===== src/rtl/if_fetch_if.sv =====
// if_fetch_if: instruction-memory request/grant and in-order response bus
interface if_fetch_if #(
  parameter int ADDR_W  = 32,
  parameter int INSTR_W = 32
);
  logic               o_imem_req;
  logic [ADDR_W-1:0]  o_imem_addr;
  logic               i_imem_gnt;
  logic               i_imem_rvalid;
  logic [INSTR_W-1:0] i_imem_rdata;
  modport master (output o_imem_req, o_imem_addr, input i_imem_gnt, i_imem_rvalid, i_imem_rdata);
  modport slave (input o_imem_req, o_imem_addr, output i_imem_gnt, i_imem_rvalid, i_imem_rdata);
endinterface


===== src/rtl/if_fetch.sv =====
// if_fetch: fetch PC, in-order imem requests, response FIFO and branch redirect
module if_fetch #(
  parameter int                ADDR_W   = 32,
  parameter int                INSTR_W  = 32,
  parameter logic [ADDR_W-1:0] RESET_PC = '0,
  parameter int                DEPTH    = 2
) (
  input  logic               clk,
  input  logic               aresetn,
  input  logic               stall,
  input  logic               i_branch_taken,
  input  logic [ADDR_W-1:0]  i_branch_target,
  if_fetch_if.master         imem,
  output logic               o_valid,
  output logic [ADDR_W-1:0]  o_pc,
  output logic [INSTR_W-1:0] o_instr
);
  localparam int PW = $clog2(DEPTH);
  localparam int CW = $clog2(DEPTH + 1);
  logic [ADDR_W-1:0]  fetch_pc_q, fetch_pc_d, resp_pc_q, resp_pc_d;
  logic [PW-1:0]      rd_ptr_q, rd_ptr_d, wr_ptr_q, wr_ptr_d;
  logic [CW-1:0]      count_q, count_d, inflight_q, inflight_d, drop_q, drop_d;
  logic [ADDR_W-1:0]  pc_mem_q [DEPTH];
  logic [INSTR_W-1:0] instr_mem_q [DEPTH];
  logic               grant, resp, push, pop;
  // request only while FIFO slots cover every outstanding request; head drives the outputs
  always_comb begin
    imem.o_imem_req  = aresetn & ~i_branch_taken & (({1'b0, count_q} + {1'b0, inflight_q}) < (CW+1)'(DEPTH));
    imem.o_imem_addr = fetch_pc_q;
    grant            = imem.o_imem_req & imem.i_imem_gnt;
    resp             = imem.i_imem_rvalid & (inflight_q != '0);
    push             = resp & (drop_q == '0) & ~i_branch_taken;
    o_valid          = count_q != '0;
    pop              = o_valid & ~stall & ~i_branch_taken;
    o_pc             = o_valid ? pc_mem_q[rd_ptr_q] : '0;
    o_instr          = o_valid ? instr_mem_q[rd_ptr_q] : '0;
  end
  // next state; a redirect empties the FIFO and marks every still-outstanding response stale
  always_comb begin
    fetch_pc_d = i_branch_taken ? i_branch_target : grant ? fetch_pc_q + ADDR_W'(4) : fetch_pc_q;
    resp_pc_d  = i_branch_taken ? i_branch_target : push ? resp_pc_q + ADDR_W'(4) : resp_pc_q;
    wr_ptr_d   = i_branch_taken ? '0 : wr_ptr_q + PW'(push);
    rd_ptr_d   = i_branch_taken ? '0 : rd_ptr_q + PW'(pop);
    count_d    = i_branch_taken ? '0 : count_q + CW'(push) - CW'(pop);
    inflight_d = inflight_q + CW'(grant) - CW'(resp);
    drop_d     = i_branch_taken ? inflight_q - CW'(resp) : drop_q - CW'(resp && (drop_q != '0));
  end
  // control state with asynchronous clear
  always_ff @(posedge clk or negedge aresetn) begin
    if (!aresetn) begin
      fetch_pc_q <= RESET_PC;
      resp_pc_q  <= RESET_PC;
      rd_ptr_q   <= '0;
      wr_ptr_q   <= '0;
      count_q    <= '0;
      inflight_q <= '0;
      drop_q     <= '0;
    end else begin
      fetch_pc_q <= fetch_pc_d;
      resp_pc_q  <= resp_pc_d;
      rd_ptr_q   <= rd_ptr_d;
      wr_ptr_q   <= wr_ptr_d;
      count_q    <= count_d;
      inflight_q <= inflight_d;
      drop_q     <= drop_d;
    end
  end
  // FIFO payload; entries are only read while counted, so no reset is needed
  always_ff @(posedge clk) begin
    if (push) begin
      pc_mem_q[wr_ptr_q]    <= resp_pc_q;
      instr_mem_q[wr_ptr_q] <= imem.i_imem_rdata;
    end
  end
endmodule


===== src/flat_wrapper.sv =====
// flat-port wrapper written by rule: the top's interface ports become plain ports
module if_fetch_flat 
#(
  parameter int                ADDR_W   = 32,
  parameter int                INSTR_W  = 32,
  parameter logic [ADDR_W-1:0] RESET_PC = '0,
  parameter int                DEPTH    = 2
)
  (clk, aresetn, stall, i_branch_taken, i_branch_target, o_valid, o_pc, o_instr, imem_o_imem_req, imem_o_imem_addr, imem_i_imem_gnt, imem_i_imem_rvalid, imem_i_imem_rdata);
  if_fetch_if #(.ADDR_W(ADDR_W), .INSTR_W(INSTR_W)) imem_i ();
  input  logic clk;
  input  logic aresetn;
  input  logic stall;
  input  logic i_branch_taken;
  input  logic [ADDR_W-1:0] i_branch_target;
  output logic o_valid;
  output logic [ADDR_W-1:0] o_pc;
  output logic [INSTR_W-1:0] o_instr;
  output wire logic [$bits(imem_i.o_imem_req)-1:0] imem_o_imem_req;
  output wire logic [$bits(imem_i.o_imem_addr)-1:0] imem_o_imem_addr;
  input wire logic [$bits(imem_i.i_imem_gnt)-1:0] imem_i_imem_gnt;
  input wire logic [$bits(imem_i.i_imem_rvalid)-1:0] imem_i_imem_rvalid;
  input wire logic [$bits(imem_i.i_imem_rdata)-1:0] imem_i_imem_rdata;
  assign imem_o_imem_req = imem_i.o_imem_req;
  assign imem_o_imem_addr = imem_i.o_imem_addr;
  assign imem_i.i_imem_gnt = imem_i_imem_gnt;
  assign imem_i.i_imem_rvalid = imem_i_imem_rvalid;
  assign imem_i.i_imem_rdata = imem_i_imem_rdata;
  if_fetch #(.ADDR_W(ADDR_W), .INSTR_W(INSTR_W), .RESET_PC(RESET_PC), .DEPTH(DEPTH)) u_core (.clk(clk), .aresetn(aresetn), .stall(stall), .i_branch_taken(i_branch_taken), .i_branch_target(i_branch_target), .imem(imem_i), .o_valid(o_valid), .o_pc(o_pc), .o_instr(o_instr));
endmodule

===== config.mk =====
export PLATFORM = ihp-sg13g2
export DESIGN_NAME = if_fetch_flat
export DESIGN_NICKNAME = d
export VERILOG_FILES = /design/src/rtl/if_fetch_if.sv /design/src/rtl/if_fetch.sv /design/src/flat_wrapper.sv
export SDC_FILE = /design/constraint.sdc
export NUM_CORES = 1
export LEC_CHECK = 0
export ABC_AREA = 0
export ABC_CLOCK_PERIOD_IN_PS = 1710
export CORE_ASPECT_RATIO = 2
export CORE_MARGIN = 20
export CORE_UTILIZATION = 40
export DETAILED_ROUTE_END_ITERATION = 7
export DONT_BUFFER_PORTS = 1
export PLACE_DENSITY = 0.65
export SLEW_MARGIN = 20
export SYNTH_ARGS = -nofsm -noshare
export SYNTH_HDL_FRONTEND = slang
export SYNTH_SLANG_ARGS = --single-unit

===== constraint.sdc =====
create_clock -name clk -period 1.71 [get_ports clk]
set_clock_uncertainty 0.05 [all_clocks]
set_input_delay 0.513 -clock clk [delete_from_list [all_inputs] [get_ports clk]]
set_output_delay 0.513 -clock clk [all_outputs]
set_load 0.05 [all_outputs]

===== ihp-sg13g2_excerpts/config.mk =====
# From ihp-sg13g2/config.mk (excerpt)
# The design's config.mk overrides what is set with ?=.
export DONT_USE_CELLS += \
sg13g2_lgcp_1 \
sg13g2_sighold \
sg13g2_slgcp_1 \
sg13g2_dfrbp_2
export CORE_MARGIN ?= 17.5
export PLACE_DENSITY ?= 0.65
export MIN_ROUTING_LAYER    ?= Metal2
export MAX_ROUTING_LAYER    ?= Metal5

===== ihp-sg13g2_excerpts/tech.lef =====
# From ihp-sg13g2/lef/sg13g2_tech.lef (excerpt)
LAYER Metal2
  TYPE ROUTING ;
  DIRECTION VERTICAL ;
  PITCH 0.48 ;
  WIDTH 0.20 ;
END Metal2
LAYER Metal3
  TYPE ROUTING ;
  DIRECTION HORIZONTAL ;
  PITCH 0.42 ;
  WIDTH 0.20 ;
END Metal3
LAYER Metal4
  TYPE ROUTING ;
  DIRECTION VERTICAL ;
  PITCH 0.48 ;
  WIDTH 0.20 ;
END Metal4
LAYER Metal5
  TYPE ROUTING ;
  DIRECTION HORIZONTAL ;
  PITCH 0.42 ;
  WIDTH 0.20 ;
END Metal5
# From ihp-sg13g2/lef/sg13g2_stdcell.lef (excerpt)
SITE CoreSite
  CLASS CORE ;
  SIZE 0.48 BY 3.78 ;
END CoreSite

===== ihp-sg13g2_excerpts/setRC.tcl =====
# From ihp-sg13g2/setRC.tcl (excerpt)
# Resistance in kohm and capacitance in pF, per um of wire. Final timing uses extracted values instead.
set_layer_rc -layer Metal2 -resistance 2.53519E-03 -capacitance 1.69121E-04
set_layer_rc -layer Metal3 -resistance 1.54329E-03 -capacitance 1.82832E-04
set_layer_rc -layer Metal4 -resistance 6.31424E-04 -capacitance 1.66454E-04
set_layer_rc -layer Metal5 -resistance 6.84051E-04 -capacitance 8.57431E-05
set_wire_rc -signal -resistance 2.07259E-03 -capacitance 1.73072E-04
set_wire_rc -clock -resistance 2.48603E-03 -capacitance 1.44812E-04

===== ihp-sg13g2_excerpts/cells.lib =====
/* Excerpt of the cell library that the flow read, with its values unchanged. Cells: for some kinds
   of gate, the type with the most instances after synthesis (run 1). It also covers part of the
   worst setup path after layout (run 1). Some of that path's arcs have their delay table, with only
   the index points near the path's slews and loads. Of an arc's conditions, only those that set its
   delay on the path are kept. Further tables are examples, with their first few index points only.
   Other cells, attributes and tables are omitted. */
/* ihp-sg13g2/lib/sg13g2_stdcell_typ_1p20V_25C.lib */
library (sg13g2_stdcell_typ_1p20V_25C) {
  delay_model : table_lookup;
  capacitive_load_unit (1,pf);
  leakage_power_unit : "1pW";
  time_unit : "1ns";
  voltage_unit : "1V";
  input_threshold_pct_fall : 50;
  input_threshold_pct_rise : 50;
  nom_temperature : 25;
  nom_voltage : 1.2;
  output_threshold_pct_fall : 50;
  output_threshold_pct_rise : 50;
  slew_lower_threshold_pct_fall : 20;
  slew_lower_threshold_pct_rise : 20;
  slew_upper_threshold_pct_fall : 80;
  slew_upper_threshold_pct_rise : 80;
  operating_conditions (sg13g2_stdcell_typ_1p20V_25C) {
    process : 1;
    temperature : 25;
    voltage : 1.2;
  }
  power_lut_template (POWER_7x7ds1) {
    variable_1 : input_transition_time;
    variable_2 : total_output_net_capacitance;
  }
  lu_table_template (TIMING_DELAY_7x7ds1) {
    variable_1 : input_net_transition;
    variable_2 : total_output_net_capacitance;
  }
  power_lut_template (passive_POWER_7x1ds1) {
    variable_1 : input_transition_time;
  }
  cell (sg13g2_a21oi_1) {
    area : 9.072;
    cell_leakage_power : 114.477;
    pin (Y) {
      direction : "output";
      function : "!((A1*A2)+B1)";
      timing () {
        related_pin : "B1";
        timing_sense : negative_unate;
        timing_type : combinational;
        when : "(A1 * !A2)";
        cell_rise (TIMING_DELAY_7x7ds1) {
          index_1 ("0.0186, 0.0966");
          index_2 ("0.001, 0.0234");
          values ( \
            "0.0442518, 0.177882", \
            "0.0714742, 0.213119" \
          );
        }
      }
    }
    pin (A1) {
      direction : "input";
      capacitance : 0.00301392;
    }
    pin (A2) {
      direction : "input";
      capacitance : 0.00304949;
    }
    pin (B1) {
      direction : "input";
      capacitance : 0.00287829;
    }
  }
  cell (sg13g2_buf_1) {
    area : 7.2576;
    cell_leakage_power : 110.317;
    pin (X) {
      direction : "output";
      function : "A";
    }
    pin (A) {
      direction : "input";
      capacitance : 0.00226339;
    }
  }
  cell (sg13g2_buf_4) {
    area : 14.5152;
    pin (X) {
      direction : "output";
      function : "A";
      timing () {
        related_pin : "A";
        timing_sense : positive_unate;
        timing_type : combinational;
        cell_fall (TIMING_DELAY_7x7ds1) {
          index_1 ("0.0186, 0.0966");
          index_2 ("0.001, 0.0936");
          values ( \
            "0.0624446, 0.126646", \
            "0.0998451, 0.165055" \
          );
        }
      }
    }
    pin (A) {
      direction : "input";
      capacitance : 0.00370215;
    }
  }
  cell (sg13g2_buf_8) {
    area : 23.5872;
    pin (X) {
      direction : "output";
      function : "A";
      timing () {
        related_pin : "A";
        timing_sense : positive_unate;
        timing_type : combinational;
        cell_rise (TIMING_DELAY_7x7ds1) {
          index_1 ("0.0186, 0.0966, 0.174");
          index_2 ("0.001, 0.1872");
          values ( \
            "0.0558704, 0.128711", \
            "0.0936785, 0.167695", \
            "0.118276, 0.194256" \
          );
        }
        cell_fall (TIMING_DELAY_7x7ds1) {
          index_1 ("0.0186, 0.0966, 0.174");
          index_2 ("0.001, 0.1872");
          values ( \
            "0.0630408, 0.128584", \
            "0.100198, 0.166951", \
            "0.124937, 0.193854" \
          );
        }
      }
    }
    pin (A) {
      direction : "input";
      capacitance : 0.00856578;
    }
  }
  cell (sg13g2_dfrbpq_1) {
    area : 48.9888;
    cell_leakage_power : 510.516;
    pin (Q) {
      direction : "output";
      function : "IQ";
    }
    pin (CLK) {
      direction : "input";
      capacitance : 0.00276968;
      internal_power () {
        rise_power (passive_POWER_7x1ds1) {
          index_1 ("0.0186, 0.0966");
          values ( \
            "0.0110468, 0.0106605" \
          );
        }
      }
    }
    pin (D) {
      direction : "input";
      capacitance : 0.00141962;
    }
    pin (RESET_B) {
      direction : "input";
      capacitance : 0.00508666;
    }
    ff (IQ,IQN) {
      clear : "RESET_B'";
      clocked_on : "CLK";
      next_state : "D";
    }
  }
  cell (sg13g2_dfrbpq_2) {
    area : 50.8032;
    pin (Q) {
      direction : "output";
      function : "IQ";
      timing () {
        related_pin : "CLK";
        timing_sense : non_unate;
        timing_type : rising_edge;
        cell_rise (TIMING_DELAY_7x7ds1) {
          index_1 ("0.0186, 0.0966");
          index_2 ("0.001, 0.0468");
          values ( \
            "0.167479, 0.239245", \
            "0.205028, 0.276785" \
          );
        }
      }
    }
    pin (CLK) {
      direction : "input";
      capacitance : 0.00277906;
    }
    pin (D) {
      direction : "input";
      capacitance : 0.00142328;
    }
    pin (RESET_B) {
      direction : "input";
      capacitance : 0.00513072;
    }
    ff (IQ,IQN) {
      clear : "RESET_B'";
      clocked_on : "CLK";
      next_state : "D";
    }
  }
  cell (sg13g2_mux2_1) {
    area : 18.144;
    cell_leakage_power : 246.339;
    pin (X) {
      direction : "output";
      function : "(!S*A0)+(S*A1)";
      internal_power () {
        related_pin : "S";
        rise_power (POWER_7x7ds1) {
          index_1 ("0.0186, 0.0966, 0.174");
          index_2 ("0.001, 0.0234");
          values ( \
            "0.00907677, 0.00945737", \
            "0.00898543, 0.00934673", \
            "0.00895423, 0.00924473" \
          );
        }
      }
    }
    pin (A0) {
      direction : "input";
      capacitance : 0.00278055;
    }
    pin (A1) {
      direction : "input";
      capacitance : 0.00288461;
    }
    pin (S) {
      direction : "input";
      capacitance : 0.00505031;
    }
  }
  cell (sg13g2_nand2_1) {
    area : 7.2576;
    cell_leakage_power : 81.2456;
    pin (Y) {
      direction : "output";
      function : "!(A*B)";
    }
    pin (A) {
      direction : "input";
      capacitance : 0.00288593;
    }
    pin (B) {
      direction : "input";
      capacitance : 0.00297812;
    }
  }
  cell (sg13g2_nor2_2) {
    area : 10.8864;
    pin (Y) {
      direction : "output";
      function : "!(A+B)";
      timing () {
        related_pin : "A";
        timing_sense : negative_unate;
        timing_type : combinational;
        cell_fall (TIMING_DELAY_7x7ds1) {
          index_1 ("0.0186, 0.0966");
          index_2 ("0.001, 0.0234");
          values ( \
            "0.0236448, 0.0508169", \
            "0.0488899, 0.091966" \
          );
        }
      }
    }
    pin (A) {
      direction : "input";
      capacitance : 0.00580332;
    }
    pin (B) {
      direction : "input";
      capacitance : 0.00560432;
    }
  }
}

# Word level (Yosys, flattened, before mapping)

Memories as Yosys holds them, arrays and structs flattened.
Index checks and enable logic that the tools add are counted.

Shifts and indexed selects: 0
Multiply operators: 0
Add/sub/neg operators: 11
Equality and inequality tests: 0
Divide/modulo/power cells: 0
Order comparisons: 1
Mux-type cells: 12
Reductions and logical operators: 7
Bitwise operators: 10

Operators by type and width:

| kind                                                        | count |
|---|---|
| two-way mux 32 bit                                          | 6 |
| adder 32 x 3 -> 32 bit (second input constant)              | 2 |
| nonzero test 2 bit                                          | 5 |
| AND 1 bit                                                   | 8 |
| subtractor 2 x 1 -> 2 bit                                   | 4 |
| adder 2 x 1 -> 2 bit                                        | 2 |
| two-way mux 1 bit                                           | 4 |
| two-way mux 2 bit                                           | 2 |
| adder 2 x 2 -> 3 bit                                        | 1 |
| less-than comparator 3 x 2 -> 1 bit (second input constant) | 1 |
| adder 1 bit                                                 | 2 |
| logical NOT 2 bit                                           | 1 |
| NOT 1 bit                                                   | 2 |
| logical AND 1 bit                                           | 1 |

Bits in latches: 0
Memories kept: 2
Bits of input ports: 70
Bits in read-only memories: 0
Memory bits (writable): 128
Logic and storage cells: 50
Bits in registers: 72

Memories:

| memory             | words | bits a word | read ports | clocked after memory_dff | wr ports | line           | text |
|---|---|---|---|---|---|---|---|
| u_core.instr_mem_q | 2     | 32          | 1          | 0                        | 1        | if_fetch.sv:24 | `logic [INSTR_W-1:0] instr_mem_q [DEPTH];` |
| u_core.pc_mem_q    | 2     | 32          | 1          | 0                        | 1        | if_fetch.sv:23 | `logic [ADDR_W-1:0] pc_mem_q [DEPTH];` |

# Longest topological paths before layout

Gate-level depths: netlist (run 1).

Depth in word-level cells: 7
Gate-level depth with buffers: 9
Mapped depth without buffers: 5

# Least setup slack after synthesis (run 1)

OpenSTA, ideal clock, no wires.

Kind: input -> register
From: input port imem_i_imem_rvalid
To: memory u_core.pc_mem_q[1][22]
Stages on the path: 9
Setup time: 0.123 ns
Data arrival time: 1.468 ns
Setup slack: 0.070 ns
Path buffers: 4
Data required time: 1.537 ns
Path through: buf_4 -> inv_1 -> nor4_2 -> nand3b_1 -> buf_2 -> buf_4 -> buf_4 -> nand2_1 -> o21ai_1

Longest elaborated chain between the ends: 5

RTL lines:

| what                                    | line               | text |
|---|---|---|
| start, declared                         | flat_wrapper.sv:22 | `input wire logic [$bits(imem_i.i_imem_rvalid)-1:0] imem_i_imem_rvalid;` |
| AND 1 bit                               | if_fetch.sv:31     | `resp = imem.i_imem_rvalid & (inflight_q != '0);` |
| AND 1 bit (2 in series)                 | if_fetch.sv:32     | `push = resp & (drop_q == '0) & ~i_branch_taken;` |
| two-way mux 1 bit                       | if_fetch.sv:70     | `if (push) begin` |
| two-way mux 1 bit (not written as such) | if_fetch.sv:71     | `pc_mem_q[wr_ptr_q] <= resp_pc_q;` |
| end, declared                           | if_fetch.sv:23     |  |

No other way between the ends.

# Worst setup path in the final report (run 1)

From: register u_core.count_q[1]
To: output port o_instr[22]

Longest elaborated chain between the ends: 2

RTL lines:

| what                   | line               | text |
|---|---|---|
| start, declared        | if_fetch.sv:22     | `logic [CW-1:0] count_q, count_d, inflight_q, inflight_d, drop_q, drop_d;` |
| start signal, assigned | if_fetch.sv:63     | `count_q <= count_d;` |
| nonzero test 2 bit     | if_fetch.sv:33     | `o_valid = count_q != '0;` |
| two-way mux 32 bit     | if_fetch.sv:36     | `o_instr = o_valid ? instr_mem_q[rd_ptr_q] : '0;` |
| end, declared          | flat_wrapper.sv:18 | `output logic [INSTR_W-1:0] o_instr;` |

No other way between the ends.

# Use of the excerpt's cells after synthesis (run 1)

Instances and area:

| cell type                     | count | total area (um^2) |
|---|---|---|
| dfrbpq_1                      | 198   | 9699.8 |
| mux2_1                        | 135   | 2449.4 |
| nand2_1                       | 115   | 834.6 |
| a21oi_1                       | 74    | 671.3 |
| buf_1                         | 64    | 464.5 |
| buf_4                         | 8     | 116.1 |
| buf_8                         | 1     | 23.6 |
| types not in the excerpt (26) | 380   | 3828.1 |
| total                         | 975   | 18087.5 |

# Slew, load and delay along the final worst setup path (run 1)

With extracted wires. A load is pins plus wire; the timer also models wire resistance, so a delay can differ from the table's value at that load.

Kind: register -> output
Clock arrival at the launching flip-flop: 0.2881 ns

Arc by arc:

| cell type | arc      | transitions  | wire delay to the input (ns) | slew at the input (ns) | fanout | load capacitance (pF) | arc delay (ns) |
|---|---|---|---|---|---|---|---|
| dfrbpq_2  | CLK to Q | rise to rise | 0.0000                       | 0.0214                 | 5      | 0.0269                | 0.2092 |
| nor2_2    | A to Y   | rise to fall | 0.0001                       | 0.0658                 | 1      | 0.0125                | 0.0576 |
| buf_8     | A to X   | fall to fall | 0.0003                       | 0.0379                 | 3      | 0.0370                | 0.0846 |
| buf_8     | A to X   | fall to fall | 0.0012                       | 0.0291                 | 8      | 0.0612                | 0.0883 |
| buf_4     | A to X   | fall to fall | 0.0011                       | 0.0376                 | 8      | 0.0498                | 0.1049 |
| a21oi_1   | B1 to Y  | fall to rise | 0.0002                       | 0.0518                 | 1      | 0.0117                | 0.1214 |
| buf_8     | A to X   | rise to rise | 0.0002                       | 0.1223                 | 1      | 0.0526                | 0.1222 |

Data arrival time: 1.0800 ns
Data required time: 1.1470 ns
Setup slack: 0.0670 ns

==> flow_summary_export.csv, run 1 <==
group,metric,value,unit
outcome,status,"finished, violations left",
outcome,violations,"fanout limit",
power,power_frac_seq,50.8,%
placement,placed_cells,1209,
global_route,grt_pass1_wl,53.9,mm
sta,period_minus_slack,1.64,ns
yosys,syn_inst,975,
floorplan,rows,78,
yosys,synth.ff_latch_count,198,
sta,maxSlewViolCount,0,
placement,place_hpwl,27.1,mm
yosys,ys_seq_area_share,53.6,%
clock_network,htreeDepth,5,
yosys,avgSynthCellArea,18.6,um2
sta,finalSetupViolCount,0,
clock_network,cts_inserted_buffers,49,
finish,final_common_cell,"dfrbpq_1",
clock_network,hold_buffers,0,
global_route,overflow,0,
sta,tns,0,ns
global_route,track_usage,7.32,%
floorplan,initial_core_util,41.0,%
worst_setup_path,crit_family,"buffers and inverters",
floorplan,pin_count,168,
yosys,synth-xor-area-share,2.57,%
route,first_iter_violations,325,
route,finalWirelength,35.3,mm
global_route,grt_antenna_before_repair,0,
route,ant_nets,0,
power,switchingPower,3.49,mW
sta,relSlewSlack,82.6,%
power,power_switching_share,20.1,%
worst_setup_path,crit_fanout,8,
clock_network,clock_path_buffers,3,
floorplan,fp.dieH,341,um
sta,drv_fanout,1,
global_route,grt_pass1_vias,7604,
yosys,synth_compound_gate_area_share,7.55,%
yosys,synth-simple-area-share,18.0,%
sta,fmax,609,MHz
power,p_per_area,732,mW/mm2
global_route,grt_max_degree,106,
worst_hold_path,hold_class,"register to register",
finish,mostFrequentLayoutCells,"dfrbpq_1 (195), mux2_1 (135), tiehi (128)",
sta,hold_viol_final,0,
yosys,ys_types,33,
yosys,synth_top_area_share,53.6,%
clock_network,cts_num_sinks,198,
clock_network,cts_tree,"done",
yosys,ys_warn_count,1,
sta,holdWs,0.229,ns
sta,tightest_slew,0.435,ns
floorplan,coreArea,0.0442,mm2
yosys,synth_top_area_cell,"dfrbpq_1",
power,p_int,13.8,mW
worst_setup_path,cp.required,1.15,ns
power,clock_power_share,33.5,%
placement,io_buffers,0,
finish,drive_gt1_share,18.0,%
worst_setup_path,cp.arrival,1.08,ns
power,p_comb_share,15.7,%
worst_setup_path,crit_path_frequent_cell,"buf_8",
route,drc,0,
yosys,synth_comb_area_leader,"simple AND/OR/NAND/NOR gates",
yosys,netlist_area,0.0181,mm2
power,cellLeakagePower,1480,nW
worst_setup_path,path_buf_inv,4,
yosys,synth.area.top_cells,"dfrbpq_1 (54%), mux2_1 (14%), nand2_1 (4.6%)",
route,wl_per_cell,27.9,um
clock_network,cts_root_buf,"buf_16",
placement,place_worst_setup_slack,-0.120,ns
worst_setup_path,startpoint_type,"register",
power,ir_worst_vdd,14100,uV
floorplan,die_area,0.0649,mm2
worst_setup_path,slowest_delay,0.21,ns
worst_setup_path,worstPathCellList,"nor2_2 -> buf_8 -> buf_8 -> buf_4 -> a21oi_1 -> buf_8",
finish,finalNonFillerCells,1266,
placement,gp_congestion,0.521,
worst_setup_path,crit_path_end_kind,"primary output",
finish,nFillCells,2361,
route,via_count,7337,
route,drt_pass1_iterations,5,
clock_network,clock_latency,0.30,ns
finish,antennaDiodeCount,0,
power,power,17.3,mW
worst_setup_path,worstSetupPathType,"register to primary output",
floorplan,tapCellCount,0,
finish,nets,1332,
flow_run,drv_cap,0,
yosys,yosys-mux-area-fraction,13.7,%
route,viasPerCell,5.80,
sta,period_share,96.1,%
floorplan,die_w,190,um
worst_setup_path,slowest_stage,"dfrbpq_2",
clock_network,path_clk_slew,0.02,ns
finish,syn2layout_area_growth,30.9,%
sta,layout_setup_ws,0.0670,ns
worst min-delay path: stages, from the launching register on:
cell and delay, ns:
dfrbpq_1 0.17, nand2_1 0.04, o21ai_1 0.04
routing by layer:
metal	GRT usage, %	wire length [um]	part of all wire [%]	up-vias
Metal5	0	0	0	-
Metal4	0.0611	690	2.0	0
Metal3	10.6	14500	41	102
Metal2	19.6	20100	57	3264
Metal1	-	-	-	3971
cell usage after synthesis:
master    instances
nor2_1           23
dfrbpq_1        198
nor3_1            7
xnor2_1          21
or2_1             6
mux2_1          135
nand3b_1          4
nand2_1         115
o21ai_1          52
nor2b_1          18
mux2_2            1
nor4_2            3
tiehi             1
a21oi_1          74
or4_1             9
and2_1            9
buf_8             1
buf_4             8
nand2b_1         73
buf_2            12
nand3_1          41
or2_2             1
a221oi_1          4
or3_1             8
and4_1            9
a22oi_1           7
buf_1            64
a21o_1            7
inv_1            20
xor2_1           11
nor4_1            8
nand4_1          19
and3_1            6
layout make-up:
cell class | count | area [um2] | area share [%]
Sequential cell | 198 | 9710 | 41.0
Tie cell | 128 | 929 | 3.92
Multi-Input combinational cell | 671 | 7850 | 33.2
Inverter | 20 | 109 | 0.460
Clock buffer | 49 | 2220 | 9.39
Clock inverter | 6 | 32.7 | 0.138
Timing Repair Buffer | 194 | 2820 | 11.9
worst paths after layout:
kind	startpoint	end	slack [ns]	cells past startpoint
max in group asynchronous	aresetn	u_core.imem.o_imem_addr[24]	1.26	0
min reg2reg	u_core.pc_mem_q[0][22]	u_core.pc_mem_q[0][22]	0.23	2
min in group asynchronous	aresetn	u_core.imem.o_imem_addr[7]	0.28	0
max reg2reg	u_core.imem.o_imem_addr[14]	u_core.imem.o_imem_addr[26]	0.24	6
min	u_core.pc_mem_q[0][22]	u_core.pc_mem_q[0][22]	0.23	2
max	u_core.count_q[1]	o_instr[22]	0.07	6
registers in the layout (all words and copies together) (netlist names):
name                     flops
u_core.drop_q                2
u_core.imem.o_imem_addr     31
u_core.pc_mem_q             64
u_core.resp_pc_q            31
u_core.rd_ptr_q              1
u_core.instr_mem_q          64
u_core.inflight_q            2
u_core.count_q               2
u_core.wr_ptr_q              1
power groups by stage:
stage / registers, mW / clock network, mW / logic [mW]
floorplan: 8.77 / 0 / 1.74
detailed placement: 8.86 / 0 / 2.52
global placement: 8.82 / 0 / 2.48
finish: 8.80 / 5.81 / 2.72
CTS: 8.82 / 5.88 / 2.64
global route: 8.92 / 6.09 / 2.96
cells by family (layout without fill, tap and decap cells):
logic type                after synthesis  count (layout)
AOI/OAI and AO/OA                     144             144
xor gates and xnor gates               32              32
buffers and inverters                 105             269
DFF                                   198             198
muxes                                 136             136
other                                   1             128
and+or+nand+nor                       359             359
through the flow:
stage	area, um2	utilization [%]
3_3_place_gp	20900	47.3
5_1_grt	23700	53.6
3_5_place_dp	20900	47.3
4_1_cts	23400	53.0
6_report	23700	53.6
2_1_floorplan	19000	-
repair_timing:
action / 4_1_cts / 5_1_grt
resized for setup: 54 / 49
pin swaps: 0 / 7
setup endpoints to repair: 63 / 64
setup buffers: 0 / 3
Power figures use the tool's default switching activity.
==> run 2: changes to the inputs <==
GPL_TIMING_DRIVEN = 0   (was not set)
==> flow_summary_export.csv, run 2 (same netlist as run 1, synthesis figures left out) <==
group,metric,value,unit
outcome,status,"finished, violations left",
outcome,violations,"fanout limit, setup timing",
finish,final_common_cell,"dfrbpq_1",
floorplan,rows,78,
worst_setup_path,startpoint_type,"register",
global_route,grt_antenna_before_repair,0,
finish,final_cell_area,0.0238,mm2
worst_setup_path,worstPathCellList,"buf_8 -> buf_16 -> buf_16 -> buf_16 -> nand2b_1 -> a21oi_2",
sta,period_minus_slack,1.76,ns
worst_setup_path,path_buf_inv,4,
route,first_iter_violations,452,
route,via_count,7630,
clock_network,cts_inserted_buffers,49,
sta,rsz0062_at_grt,"yes",
route,ant_nets,0,
global_route,track_usage,8.73,%
worst_setup_path,cp.arrival,1.20,ns
worst_setup_path,slowest_stage,"a21oi_2",
finish,nFillCells,2375,
power,p_per_area,738,mW/mm2
worst_setup_path,slowest_delay,0.28,ns
clock_network,cts_root_buf,"buf_16",
finish,finalNonFillerCells,1237,
sta,finalSetupViolCount,21,
clock_network,hold_buffers,0,
floorplan,pin_count,168,
floorplan,fp.dieH,341,um
clock_network,clock_path_buffers,3,
floorplan,die_w,190,um
placement,placed_area,0.0194,mm2
sta,drv_fanout,1,
finish,antennaDiodeCount,0,
global_route,grt_pass1_wl,61.4,mm
floorplan,tapCellCount,0,
route,drc,0,
finish,nets,1303,
sta,holdWs,0.232,ns
clock_network,cts_num_sinks,198,
worst_setup_path,worstSetupPathType,"register to primary output",
route,drt_pass1_iterations,4,
placement,place_worst_setup_slack,-0.654,ns
route,wl_per_cell,34.5,um
route,metal4_length,1.88,mm
worst_hold_path,hold_class,"register to register",
sta,relSlewSlack,86.4,%
flow_run,drv_cap,0,
worst_setup_path,cp.required,1.15,ns
sta,tightest_slew,0.340,ns
route,finalWirelength,42.6,mm
placement,gp_congestion,0.520,
worst_setup_path,crit_path_frequent_cell,"buf_16",
finish,mostFrequentLayoutCells,"dfrbpq_1 (184), mux2_1 (135), tiehi (128)",
route,viasPerCell,6.17,
sta,layout_setup_ws,-0.0519,ns
sta,fmax,568,MHz
finish,drive_gt1_share,21.5,%
clock_network,cts_tree,"done",
finish,reg.largest.list,"u_core.instr_mem_q x64, u_core.pc_mem_q x64",
power,power,17.5,mW
worst_setup_path,r2r_slack,0.09,ns
floorplan,initial_core_util,41.0,%
sta,tns,-0.363,ns
placement,placed_cells,1157,
power,cellLeakagePower,1470,nW
sta,period_share,103,%
worst_setup_path,crit_path_end_kind,"primary output",
global_route,grt_pass1_vias,7708,
floorplan,die_area,0.0649,mm2
clock_network,htreeDepth,5,
clock_network,path_clk_slew,0.02,ns
finish,final_util,53.8,%
route,wl_metal3,15.9,mm
placement,io_buffers,0,
sta,hold_viol_final,0,
finish,syn2layout_area_growth,31.3,%
global_route,grt_max_degree,72,
power,ir_worst_vdd,8210,uV
route,highest_layer,"Metal4",
global_route,overflow,0,
worst_setup_path,crit_fanout,8,
sta,maxSlewViolCount,0,
placement,place_hpwl,33.0,mm
worst_setup_path,crit_family,"buffers and inverters",
clock_network,clock_latency,0.30,ns
floorplan,coreArea,0.0442,mm2
route,metal2_length,24.9,mm
-- run 2: cell count changes in the layout (fill, tap and decap cells not counted), sizes merged --
cell	delta
buf	-29
-- run 2: worst reg2reg max path, stage by stage (launching register included) --
cell      delay [ns]
dfrbpq_1        0.17
buf_2           0.07
buf_2           0.11
or2_1           0.11
and4_1          0.16
buf_4           0.12
nand4_1         0.15
buf_4           0.13
buf_2           0.10
buf_2           0.13
o21ai_1         0.12
nand3_1         0.09
-- run 2: what timing repair did --
item	in CTS	in global routing
setup endpoints to repair	216	149
setup buffers	15	15
resized for setup	205	87
pin swaps	50	43
-- run 2: where the power goes --
part / internal [mW] / switching (mW)
clock: 4.16 / 1.67
sequential: 8.27 / 0.683
combinational: 1.42 / 1.33
total: 13.9 / 3.68
-- run 2: cell type report --
cell class                      instances  area [um2]  share of cell area, %
Tie cell                              128         929                   3.91
Inverter                               20         111                  0.466
Buffer                                 81        1210                   5.10
Sequential cell                       198        9730                   40.9
Clock buffer                           49        2220                   9.36
Clock inverter                          6        32.7                  0.138
Multi-Input combinational cell        671        8050                   33.9
Timing Repair Buffer                   84        1470                   6.19
-- run 2: per-layer routing --
layer	up-vias	track usage, %
Metal4	0	0.639
Metal2	3507	24.2
Metal5	-	0
Metal3	199	11.6
Metal1	3924	-
-- run 2: path summary, 6_finish.rpt --
kind,endpoint,from,cells past startpoint
hold reg to reg,u_core.pc_mem_q[0][23],u_core.pc_mem_q[0][23],2
setup / recovery,o_pc[17],u_core.rd_ptr_q,6
setup reg to reg,u_core.resp_pc_q[27],u_core.inflight_q[0],11
hold / removal,u_core.pc_mem_q[0][23],u_core.pc_mem_q[0][23],2
min in group asynchronous,u_core.imem.o_imem_addr[7],aresetn,0
max in group asynchronous,u_core.imem.o_imem_addr[22],aresetn,0
